[src/rtl/coffee_controller.sv]
// coffee_controller: coffee machine sequencing FSM with credit, brew timer, change.
// Ports: CLK/RST, BTN, COIN/COIN_V, CONFIRM/CANCEL, FLT_R/P/N -> S0-S3, SR/SP/SN, VL, M, CHANGE/CHG_V.
module coffee_controller #(
  parameter int PRICE0      = 1,
  parameter int PRICE1      = 2,
  parameter int PRICE2      = 5,
  parameter int PRICE3      = 10,
  parameter int BREW_CYCLES = 16,
  parameter int ERR_HOLD    = 8
) (
  input  logic       CLK,
  input  logic       RST,
  input  logic [3:0] BTN,
  input  logic [3:0] COIN,
  input  logic       COIN_V,
  input  logic       CONFIRM,
  input  logic       CANCEL,
  input  logic       FLT_R,
  input  logic       FLT_P,
  input  logic       FLT_N,
  output logic       S0,
  output logic       S1,
  output logic       S2,
  output logic       S3,
  output logic       SR,
  output logic       SP,
  output logic       SN,
  output logic       VL,
  output logic       M,
  output logic [4:0] CHANGE,
  output logic       CHG_V
);

  typedef enum logic [2:0] {
    IDLE,
    SELECT,
    BREW,
    ERR_SENS,
    ERR_VAL
  } state_t;

  localparam int MAXC = (BREW_CYCLES > ERR_HOLD) ? BREW_CYCLES : ERR_HOLD;
  localparam int CW   = (MAXC > 1) ? $clog2(MAXC) : 1;
  localparam logic [CW-1:0] BREW_LD = CW'(BREW_CYCLES - 1);
  localparam logic [CW-1:0] HOLD_LD = CW'(ERR_HOLD - 1);

  state_t        state;
  logic [1:0]    sel;
  logic [4:0]    credit;
  logic [CW-1:0] cnt;
  logic [3:0]    s_q;
  logic [2:0]    e_q;

  logic          btn_one;
  logic [1:0]    btn_idx;
  logic [5:0]    sum;
  logic [4:0]    coin_credit;
  logic [4:0]    price;
  logic          fault_any;
  logic [2:0]    fault_code;

  function automatic logic [3:0] dec(input logic [1:0] i);
    dec = 4'b0001 << i;
  endfunction

  always_comb begin
    btn_one = 1'b0;
    btn_idx = 2'd0;
    case (BTN)
      4'b0001: begin btn_one = 1'b1; btn_idx = 2'd0; end
      4'b0010: begin btn_one = 1'b1; btn_idx = 2'd1; end
      4'b0100: begin btn_one = 1'b1; btn_idx = 2'd2; end
      4'b1000: begin btn_one = 1'b1; btn_idx = 2'd3; end
      default: ;
    endcase
  end

  // Coin value folded into credit, saturating at 31.
  always_comb begin
    sum = {1'b0, credit} + {2'b00, COIN};
    coin_credit = credit;
    if (COIN_V) coin_credit = sum[5] ? 5'd31 : sum[4:0];
  end

  always_comb begin
    price = 5'(PRICE0);
    case (sel)
      2'd0: price = 5'(PRICE0);
      2'd1: price = 5'(PRICE1);
      2'd2: price = 5'(PRICE2);
      2'd3: price = 5'(PRICE3);
      default: ;
    endcase
  end

  // Fault priority reservoir > powder > nozzle, encoded as {SR,SP,SN}.
  always_comb begin
    fault_any  = FLT_R | FLT_P | FLT_N;
    fault_code = 3'b000;
    if (FLT_R)      fault_code = 3'b100;
    else if (FLT_P) fault_code = 3'b010;
    else if (FLT_N) fault_code = 3'b001;
  end

  always_ff @(posedge CLK or posedge RST) begin
    if (RST) begin
      state  <= IDLE;
      sel    <= 2'd0;
      credit <= 5'd0;
      cnt    <= '0;
      s_q    <= 4'd0;
      e_q    <= 3'd0;
      VL     <= 1'b0;
      M      <= 1'b0;
      CHANGE <= 5'd0;
      CHG_V  <= 1'b0;
    end else begin
      CHG_V  <= 1'b0;
      CHANGE <= 5'd0;
      case (state)
        IDLE: begin
          credit <= 5'd0;
          if (btn_one) begin
            sel   <= btn_idx;
            s_q   <= dec(btn_idx);
            state <= SELECT;
          end
        end
        SELECT: begin
          if (CANCEL) begin
            if (coin_credit != 5'd0) begin
              CHG_V  <= 1'b1;
              CHANGE <= coin_credit;
            end
            credit <= 5'd0;
            s_q    <= 4'd0;
            state  <= IDLE;
          end else if (CONFIRM) begin
            if (fault_any) begin
              if (coin_credit != 5'd0) begin
                CHG_V  <= 1'b1;
                CHANGE <= coin_credit;
              end
              credit <= 5'd0;
              e_q    <= fault_code;
              s_q    <= 4'd0;
              cnt    <= HOLD_LD;
              state  <= ERR_SENS;
            end else if (coin_credit < price) begin
              credit <= coin_credit;
              VL     <= 1'b1;
              s_q    <= 4'd0;
              cnt    <= HOLD_LD;
              state  <= ERR_VAL;
            end else begin
              credit <= coin_credit - price;
              M      <= 1'b1;
              cnt    <= BREW_LD;
              state  <= BREW;
            end
          end else begin
            credit <= coin_credit;
            if (btn_one) begin
              sel <= btn_idx;
              s_q <= dec(btn_idx);
            end
          end
        end
        BREW: begin
          // Fault aborts the brew; leftover credit is refunded, price is kept.
          if (fault_any || cnt == '0) begin
            if (credit != 5'd0) begin
              CHG_V  <= 1'b1;
              CHANGE <= credit;
            end
            credit <= 5'd0;
            M      <= 1'b0;
            s_q    <= 4'd0;
            if (fault_any) begin
              e_q   <= fault_code;
              cnt   <= HOLD_LD;
              state <= ERR_SENS;
            end else begin
              state <= IDLE;
            end
          end else begin
            cnt <= cnt - 1'b1;
          end
        end
        ERR_SENS: begin
          if (cnt == '0) begin
            e_q   <= 3'd0;
            state <= IDLE;
          end else begin
            cnt <= cnt - 1'b1;
          end
        end
        ERR_VAL: begin
          if (cnt == '0) begin
            VL    <= 1'b0;
            s_q   <= dec(sel);
            state <= SELECT;
          end else begin
            cnt <= cnt - 1'b1;
          end
        end
        default: state <= IDLE;
      endcase
    end
  end

  assign S0 = s_q[0];
  assign S1 = s_q[1];
  assign S2 = s_q[2];
  assign S3 = s_q[3];
  assign SR = e_q[2];
  assign SP = e_q[1];
  assign SN = e_q[0];

endmodule

[config.mk]
export PLATFORM = asap7
export DESIGN_NAME = coffee_controller
export DESIGN_NICKNAME = d
export VERILOG_FILES = /design/src/rtl/coffee_controller.sv
export SDC_FILE = /design/constraint.sdc
export NUM_CORES = 1
export LEC_CHECK = 0
export ABC_AREA = 1
export BUFFER_PORTS_ARGS = -buffer_cell BUFx2_ASAP7_75t_R
export CAP_MARGIN = 10
export CORE_AREA = 1.2 1.2 11.4 11.6
export CORNER = BC
export DETAILED_ROUTE_END_ITERATION = 10
export DIE_AREA = 0 0 12.6 12.8
export MAX_ROUTING_LAYER = M5
export PLACE_DENSITY = 0.55
export SLEW_MARGIN = 20
export SYNTH_ARGS = -nofsm -noshare
export SYNTH_HDL_FRONTEND = slang
export SYNTH_SLANG_ARGS = --single-unit
export TNS_END_PERCENT = 100
[constraint.sdc]
# times in ps, capacitances in fF
create_clock -name CLK -period 400 [get_ports CLK]
set_clock_uncertainty 5 [all_clocks]
set_input_delay 120 -clock CLK [delete_from_list [all_inputs] [get_ports CLK]]
set_output_delay 120 -clock CLK [all_outputs]
set_load 1 [all_outputs]
==> results_dict.tcl, run 1 <==
set metrics [dict create \
    area_of_all_placed_cells_without_fillers_um2 40.81 \
    timing.final.crit_period_ps 347.1 \
    worst_setup_path_start_kind "input port" \
    synthDominantAreaCellType "DFFASRHQNx1" \
    grt_max_degree 30 \
    reg2reg_slack_ps 97 \
    layout-area-overhead-vs-synth_pct 16.48 \
    dr_total_vias 2567 \
    outcome "completed" \
    synthTopCellsByArea "DFFASRHQNx1 (31%), INVx1 (8.1%), NOR2x1 (7.5%), OAI21x1 (7.3%), NAND2x1 (6.2%)" \
    postSynthRegisterBits 29 \
    hold-path-endpoint "s_q[3]" \
    vias_per_cell 5.928 \
    cts-buffers-inserted 5 \
    vias_in_the_first_global_route 2476 \
    period_share_pct 86.77 \
    min_from "s_q[3]" \
    ir_worst_vdd_mv 3.472 \
    starting_utilization_of_the_core_area_pct 34.55 \
    unrepaired_setup_endpoints_after_global_routing "no" \
    rows 37 \
    regToRegStartpoint "credit[1]" \
    achievable-frequency_mhz 2881 \
    antenna_left 0 \
    grt_pass1_wl_um 1144 \
    drive_gt1_share_pct 21.17 \
    grt_use_total_pct 6.910 \
    synth_top_area_share_pct 31.38 \
    cts.path.max_buffers 2 \
    clock_tree.root_cell "BUFx2" \
    layout.filler_cells 582 \
    top_level_ports 31 \
    r2r.worst_path.cells 14 \
    die_width_um 12.60 \
    insertion_delay_ps 39 \
    dr_wl_cell_um 1.554 \
    synth_sequential_area_ratio_pct 31.38 \
    cp.required_ps 419 \
    fp.coreArea_um2 101.4 \
    number_of_drc_violations_after_detailed_routing 0 \
    power.density_nw_per_um2 15410 \
    timing.hold.worst_path_depth 1 \
    overflow 0 \
    report.final.slew_viol_count 0 \
    floorplan.die_area_um2 161.3 \
    netlist_instances 298 \
    worst_setup_path_end_kind "flip-flop" \
    worstPathArrival_ps 366 \
    post-dp-hpwl_um 551.8 \
    nNetsFinal 375 \
    cts-htree-levels 2 \
    tightestPinTransition_ps 182.7 \
    cts_hold_buffers 0 \
    die_height_um 12.80 \
    syn_avg_cell_area_um2 0.1176 \
    total_number_of_clock_tree_sinks 29 \
    timing.setup.critical_path_class "input port to flip-flop" \
    relSlewSlack_pct 42.90 \
    yosysWarningCount 1 \
    worst_setup_hold_path_clk_slew_ps 22 \
    antenna-diode-count 0 \
    power_leakage_nw 20.59 \
    drv.max_cap_violation_count 0 \
    hold_violation_count_in_the_final_report 0 \
    setup_viol 0 \
    crit-reg2reg-capture "s_q[3]" \
    post_synth_num_cell_types 34 \
    mappedNetlistArea_um2 35.04 \
    dr.first_iter.drc_count 100 \
    worst_hold_path_type "flip-flop to flip-flop" \
    cts_resized 0 \
    timing.setup.tns_ps 0 \
    cts_tree "built" \
    detail_route.wirelength_um 673 \
    postCtsSetupRepairBufs 0 \
    io_buffers 30 \
    drt_pre_antenna_iters 3 \
    post_place_instance_area_um2 40.12 \
    place.gp.congestion 0.6003 \
    crit_path_max_fanout 8 \
]
==> worst max path at each step <==
| stage | start | to | cells after the start |
|---|---|---|---|
| 2_1_floorplan | COIN[0] | s_q[0] | 15 |
| 3_3_place_gp | COIN[0] | s_q[3] | 16 |
| 3_5_place_dp | COIN[0] | s_q[2] | 16 |
| 4_1_cts | COIN[0] | s_q[2] | 16 |
| 5_1_grt | COIN[0] | s_q[0] | 16 |
| 6_report | COIN[0] | s_q[3] | 16 |
==> synthesized netlist by cell type (all sizes together) <==
library cell / number
AND2: 9
AND3: 14
AND4: 2
AND5: 1
AO21: 21
AO22: 4
AO221: 2
AO32: 6
AOI21: 16
AOI22: 3
BUF: 7
DFFASRHQN: 29
FA: 1
INV: 69
NAND2: 25
NAND3: 2
NOR2: 33
NOR3: 4
OA21: 10
OA211: 1
OAI21: 22
OAI22: 1
OR2: 2
OR3: 1
OR4: 2
OR5: 2
TIEHI: 1
XNOR2: 2
XOR2: 6
==> area by class of cell <==
cell class,instances,area [um^2],area share (%)
Clock buffer,7,0.6124,1.501
Clock inverter,1,0.07290,0.1786
Timing Repair Buffer,32,2.362,5.788
Tap cell,74,2.158,5.288
Multi-Input combinational cell,192,20.25,49.62
Inverter,69,3.091,7.574
Tie cell,29,1.268,3.108
Sequential cell,29,10.99,26.94
==> cell families after synthesis <==
| kind of cell | after synthesis | share of synthesized area [%] |
|---|---|---|
| AO/OA/AOI/OAI | 86 | 27.13 |
| XOR/XNOR | 8 | 3.704 |
| adder cells (fa/ha/maj) | 1 | 0.5826 |
| buffers and inverters | 76 | 10.69 |
| flip-flops | 29 | 31.38 |
| other | 1 | 0.1248 |
| AND/OR/NAND/NOR | 97 | 26.38 |
==> per-layer routing <==
layer,track usage [%],vias up,wire length [um]
M7,-,-,0
M6,-,0,0
M5,1.669,0,19
M4,1.258,22,32
M3,10.30,78,316
M2,12.61,1415,304
M1,-,1052,-
==> worst max-delay path, cell delays in order <==
cell and delay (ps):
BUFx2 14, INVx1 8, NOR2x1 10, FAx1 23, INVx1 21, OAI21x1 10
AOI21x1 16, NAND2x1 22, AOI21x1 15, OAI21x1 19, AOI21x1 13, OAI21x1 17
NOR2x2 13, NOR2x2 20, NAND2x1 12, OAI21x1 7
==> report_power, final <==
group | internal (mW) | switching [mW] | leakage [nW] | total (mW)
Combinational | 0.165 | 0.217 | 17.0 | 0.382
Sequential | 0.140 | 0.0334 | 3.13 | 0.173
Clock | 0.0325 | 0.0412 | 0.462 | 0.0736
==> flip-flops by register name (all words and copies together) (netlist names) <==
register and count:
CHANGE 5, credit 5, cnt 4, s_q 4, e_q 3, state 3
sel 2, CHG_V 1, M 1, VL 1
==> metrics by stage <==
| step | worst slack [ps] | power, mW | hold slack (ps) | std cells | util, % |
|---|---|---|---|---|---|
| after floorplan | 36.72 | 0.5072 | 31.96 | 326 | - |
| after global placement | 14.99 | 0.5596 | 32.92 | 425 | 39.56 |
| after detailed placement | 14.52 | 0.5602 | 33.04 | 425 | 39.56 |
| after CTS | 54.51 | 0.6327 | 33.34 | 433 | 40.24 |
| after global routing | 42.73 | 0.6580 | 34.56 | 433 | 40.24 |
| final | 52.94 | 0.6287 | 33.13 | 433 | 40.24 |
==> layout by cell type (no fill, tap or decap), types with 3 or more instances in the layout <==
master / Yosys / routed
INVx2: 3 / 3
XOR2x2: 5 / 5
AND3x1: 14 / 14
AND2x2: 9 / 9
NOR3x1: 4 / 4
OAI21x1: 22 / 22
INVx1: 65 / 65
DFFASRHQNx1: 29 / 29
OA21x2: 10 / 10
NOR2x1: 30 / 30
AO21x1: 21 / 21
AOI21x1: 16 / 16
AO32x1: 6 / 6
TIEHIx1: 1 / 29
NOR2x2: 3 / 3
BUFx2: 5 / 36
AO22x1: 4 / 4
AOI22x1: 3 / 3
NAND2x1: 25 / 25
No activity file was read; power rests on OpenSTA's default activity.
==> inputs of run 2 (changes only) <==
- clock period: 400 -> 450 ps (I/O delays scaled with it)
==> run 2 against run 1 <==
Via count shrank 0.12%. Wire length grew 0.59%. Setup slack gained 17 ps. Register-to-register slack gained 33 ps. Largest cell class unchanged. Clock-buffer cell count is the same. Global-route usage shrank 0.13 points. Sequential cell count is the same.
==> results_dict.tcl, run 2 (same netlist as run 1, synthesis figures left out) <==
set metrics [dict create \
    outcome "completed" \
    die_width_um 12.60 \
    rows 37 \
    seq_power_share_pct 27.9 \
    die_height_um 12.80 \
    dr.first_iter.drc_count 63 \
    pwr-share-comb_pct 61.2 \
    reg2reg_slack_ps 130 \
    dr_total_vias 2564 \
    worstPathBufferInverterCount 3 \
    crit_family "compound AO/OA/AOI/OAI gates" \
    total_number_of_clock_tree_sinks 29 \
    grt_pass1_wl_um 1122 \
    period_share_pct 84.51 \
    antenna-diode-count 0 \
    place.gp.congestion 0.6136 \
    timing.critical_path.mode_cell "OAI21x1" \
    path_cells "BUFx2 -> INVx1 -> NOR2x1 -> FAx1 -> INVx1 -> OAI21x1 -> AOI21x1 -> NAND2x1 -> AOI21x1 -> OAI21x1 -> AOI21x1 -> OAI21x1 -> NOR2x2 -> NOR2x2 -> NAND2x1 -> OAI21x1" \
    power_frac_clock_pct 10.9 \
    number_of_drc_violations_after_detailed_routing 0 \
    starting_utilization_of_the_core_area_pct 34.55 \
    io_buffers 30 \
    clock_tree.root_cell "BUFx2" \
    vias_in_the_first_global_route 2463 \
    antenna_left 0 \
    achievable-frequency_mhz 2630 \
    cts.path.max_buffers 2 \
    report.final.slew_viol_count 0 \
    cts_resized 0 \
    timing.setup.critical_path_class "input port to flip-flop" \
    finalWorstSetupSlack_ps 69.71 \
    layout-area-overhead-vs-synth_pct 15.77 \
    postCtsSetupRepairBufs 0 \
    power_leakage_nw 20.32 \
    dpl_worst_slack_ps 33.48 \
    drv.max_cap_violation_count 0 \
    power.switching_fraction_pct 46.18 \
    power.internal_uw 298.0 \
    timing.setup.tns_ps 0 \
    cts-buffers-inserted 5 \
    cts_hold_buffers 0 \
    post-dp-hpwl_um 551.9 \
    slowest_stage "OAI21x1" \
    layout_commonest_cell "INVx1" \
    grt_max_degree 30 \
    max_stage_delay_ps 28 \
    setup_viol 0 \
    cp.required_ps 467 \
    insertion_delay_ps 37 \
    grt_use_total_pct 6.777 \
    cts_tree "built" \
    fp.coreArea_um2 101.4 \
    overflow 0 \
    drive_gt1_share_pct 20.51 \
    ir_worst_vdd_mv 3.033 \
    crit_path_max_fanout 8 \
    layout.cells.most_common_list "INVx1 (65), BUFx2 (36), NOR2x1 (30), DFFASRHQNx1 (29), TIEHIx1 (29)" \
    timing.final.crit_period_ps 380.3 \
    floorplan.die_area_um2 161.3 \
    net-switching-power_uw 255.7 \
    worst_hold_path_type "flip-flop to flip-flop" \
    worstPathArrival_ps 397 \
    dr_wl_cell_um 1.574 \
    top_level_ports 31 \
    unrepaired_setup_endpoints_after_global_routing "no" \
    drt_pre_antenna_iters 3 \
    nNetsFinal 373 \
    detail_route.wirelength_um 677 \
    cts-htree-levels 2 \
    hold_violation_count_in_the_final_report 0 \
    vias_per_cell 5.963 \
    layout.filler_cells 568 \
    worst_setup_path_end_kind "flip-flop" \
    worst_setup_path_start_kind "input port" \
    relSlewSlack_pct 42.60 \
    power.density_nw_per_um2 13650 \
    largest_registers "CHANGE (5), credit (5)" \
    tightestPinTransition_ps 183.7 \
    worst_setup_hold_path_clk_slew_ps 19 \
]
run 2: per-stage QoR:
stage          util (%)  cell area, um^2  cells  power (mW)  hold slack, ps
6_report          39.99            40.56    430      0.5537           33.59
5_1_grt           39.99            40.56    430      0.5775           34.92
4_1_cts           39.99            40.56    430      0.5571           33.70
3_5_place_dp      39.39            39.95    423      0.4964           33.32
3_3_place_gp      39.39            39.95    423      0.4970           33.06
2_1_floorplan         -            36.26    326      0.4509           31.96
run 2: routing by layer:
metal,track usage [%],up-vias,routed length [um]
M4,1.112,20,40
M6,-,0,0
M7,-,-,0
M2,12.40,1381,300
M3,10.17,115,317
M1,-,1048,-
M5,1.619,0,19
run 2: worst paths after layout:
check,cells after the start,endpoint,start
max in group asynchronous,2,state[2],RST
hold reg to reg,1,s_q[2],s_q[2]
setup reg to reg,14,s_q[0],credit[1]
min in group asynchronous,2,cnt[3],RST
hold / removal,1,s_q[2],s_q[2]
setup / recovery,16,s_q[0],COIN[0]
run 2: power groups by stage:
stage	clock (mW)	combinational [mW]	sequential (mW)
2_1_floorplan	0	0.303	0.148
5_1_grt	0.0652	0.356	0.156
6_report	0.0602	0.339	0.154
3_3_place_gp	0	0.340	0.157
4_1_cts	0.0624	0.341	0.154
3_5_place_dp	0	0.340	0.157
run 2: area by class of cell:
cell class	instances	area, um^2	area share (%)
Multi-Input combinational cell	192	20.25	49.93
Sequential cell	29	10.99	27.10
Inverter	69	3.091	7.620
Timing Repair Buffer	30	2.187	5.392
Tap cell	74	2.158	5.320
Tie cell	29	1.268	3.127
Clock buffer	7	0.6124	1.510
run 2: worst reg2reg max path: stages, from the launching register on:
cell and delay (ps):
DFFASRHQNx1 50, INVx2 17, FAx1 29, INVx1 22, OAI21x1 10, AOI21x1 16, NAND2x1 23, AOI21x1 15
OAI21x1 19, AOI21x1 12, OAI21x1 28, NOR2x2 18, NOR2x2 21, NAND2x1 13, OAI21x1 7
==> inputs of run 3 (changes only) <==
- clock period: 450 -> 390 ps (I/O delays scaled with it)
==> run 3 against run 2 <==
Final cell count increased by 0.93%. First-iteration DRC count increased by 7.9%. Combinational power rose by 16%. Critical path depth unchanged. Hold slack got worse by 0.21 ps. Die area is the same. Critical path type unchanged. Wire length is 1.9% lower.
==> results_dict.tcl, run 3 (same netlist as run 1, synthesis figures left out) <==
set metrics [dict create \
    outcome "completed" \
    tightestPinTransition_ps 180.3 \
    total_number_of_clock_tree_sinks 29 \
    floorplan.die_area_um2 161.3 \
    power.switching_fraction_pct 44.37 \
    power_frac_clock_pct 14.7 \
    cts.path.max_buffers 2 \
    pwr-share-comb_pct 58.8 \
    layout.cells.most_common_list "INVx1 (65), BUFx2 (35), NOR2x1 (30), DFFASRHQNx1 (29), TIEHIx1 (29)" \
    timing.setup.tns_ps 0 \
    cts-buffers-inserted 5 \
    worst_hold_path_type "flip-flop to flip-flop" \
    drv.max_cap_violation_count 0 \
    slowest_stage "FAx1" \
    fp.coreArea_um2 101.4 \
    dr_wl_cell_um 1.530 \
    vias_in_the_first_global_route 2414 \
    reg2reg_slack_ps 88 \
    r2r.worst_path.cells 14 \
    layout.filler_cells 578 \
    report.final.slew_viol_count 0 \
    post-dp-hpwl_um 553.3 \
    min_from "s_q[3]" \
    path_cells "BUFx2 -> INVx1 -> NOR2x1 -> FAx1 -> INVx1 -> OAI21x1 -> AOI21x1 -> NAND2x1 -> AOI21x1 -> OAI21x1 -> NAND2x1 -> AOI21x1 -> NAND2x1 -> AOI21x1 -> OAI21x1 -> NAND2x1" \
    largest_registers "CHANGE (5), credit (5)" \
    die_width_um 12.60 \
    insertion_delay_ps 37 \
    io_buffers 30 \
    dr.first_iter.drc_count 68 \
    crit_family "compound AO/OA/AOI/OAI gates" \
    unrepaired_setup_endpoints_after_global_routing "no" \
    antenna-diode-count 0 \
    cp.required_ps 408 \
    crit-reg2reg-capture "credit[3]" \
    worst_setup_hold_path_clk_slew_ps 22 \
    achievable-frequency_mhz 2921 \
    worstPathBufferInverterCount 3 \
    seq_power_share_pct 26.5 \
    worstPathArrival_ps 360 \
    timing.final.crit_period_ps 342.3 \
    clock_tree.root_cell "BUFx2" \
    layout-area-overhead-vs-synth_pct 17.48 \
    relSlewSlack_pct 43.67 \
    die_height_um 12.80 \
    grt_pass1_wl_um 1114 \
    hold_violation_count_in_the_final_report 0 \
    setup_viol 0 \
    net-switching-power_uw 296.5 \
    max_stage_delay_ps 23 \
    cts_hold_buffers 0 \
    worst_setup_path_start_kind "input port" \
    power_leakage_nw 20.94 \
    cts_resized 0 \
    worst_setup_path_end_kind "flip-flop" \
    starting_utilization_of_the_core_area_pct 34.55 \
    nNetsFinal 376 \
    timing.hold.worst_path_depth 1 \
    crit_path_max_fanout 5 \
    period_share_pct 87.77 \
    post_place_instance_area_um2 40.21 \
    cts_tree "built" \
    drive_gt1_share_pct 21.39 \
    cts-htree-levels 2 \
    regToRegStartpoint "credit[1]" \
    power.density_nw_per_um2 16230 \
    dr_total_vias 2555 \
    drt_pre_antenna_iters 3 \
    top_level_ports 31 \
    vias_per_cell 5.887 \
    grt_max_degree 30 \
    postCtsSetupRepairBufs 0 \
    detail_route.wirelength_um 664 \
    power.internal_uw 371.7 \
    number_of_drc_violations_after_detailed_routing 0 \
    rows 37 \
    antenna_left 0 \
    area_of_all_placed_cells_without_fillers_um2 41.16 \
    overflow 0 \
    grt_use_total_pct 6.713 \
    timing.setup.critical_path_class "input port to flip-flop" \
    layout_commonest_cell "INVx1" \
    hold-path-endpoint "s_q[3]" \
    place.gp.congestion 0.6346 \
    ir_worst_vdd_mv 3.835 \
]
[run 3: cell types whose count changed in the layout (fill, tap and decap cells not counted), sizes merged]
cell  previous run  this run
BUF             37        41
[run 3: worst reg2reg max path, stage delays in order (launching register included)]
cell         delay, ps
DFFASRHQNx1         51
INVx2               18
FAx1                28
INVx1               21
OAI21x1             10
AOI21x1             16
NAND2x1             23
AOI21x1             15
OAI21x1             19
NAND2x1             10
AOI21x1             17
NAND2x1             22
AOI21x1             14
OAI21x1             10
NAND2x1              9
[run 3: final cells by class]
type	instances	area (um^2)	area share, %
clock buffer	8	0.9477	2.303
inverter	69	3.091	7.510
multi-input combinational	192	20.25	49.20
sequential	29	10.99	26.71
tap	74	2.158	5.243
tie	29	1.268	3.082
timing repair buffer	33	2.449	5.951
[run 3: stage by stage]
stage               cells  setup slack (ps)  total power [mW]  utilization (%)  hold slack [ps]
finish                434             47.71            0.6682            40.58            33.39
global route          434             36.94            0.6969            40.58            34.41
CTS                   434             48.30            0.6725            40.58            33.40
detailed placement    426             8.372            0.5756            39.65            33.06
global placement      426             10.48            0.5762            39.65            32.95
floorplan             326             29.72            0.5202                -            31.96
[run 3: worst max path at each step]
stage                            to  cells after the start  slack [ps]    start
after floorplan              s_q[0]                     15          30  COIN[0]
after global placement       s_q[3]                     16          10  COIN[0]
after detailed placement     s_q[2]                     16           8  COIN[0]
after CTS                 credit[1]                     16          48  COIN[0]
after global routing         s_q[0]                     16          37  COIN[0]
final                     credit[3]                     16          48  COIN[0]
[run 3: power groups by stage]
| stage | registers, mW | logic (mW) | clock network, mW |
|---|---|---|---|
| 2_1_floorplan | 0.171 | 0.350 | 0 |
| 3_3_place_gp | 0.181 | 0.395 | 0 |
| 3_5_place_dp | 0.181 | 0.395 | 0 |
| 4_1_cts | 0.178 | 0.396 | 0.0993 |
| 5_1_grt | 0.180 | 0.414 | 0.102 |
| 6_report | 0.177 | 0.393 | 0.0981 |
[run 3: layer usage]
| metal | wire [um] | track usage, % | part of all wire, % | up-vias |
|---|---|---|---|---|
| M1 | - | - | - | 1054 |
| M2 | 301 | 12.40 | 45 | 1391 |
| M3 | 306 | 9.833 | 46 | 91 |
| M4 | 36 | 1.209 | 5.4 | 19 |
| M5 | 20 | 1.694 | 3.0 | 0 |
| M6 | 0 | - | 0 | 0 |
| M7 | 0 | - | 0 | - |
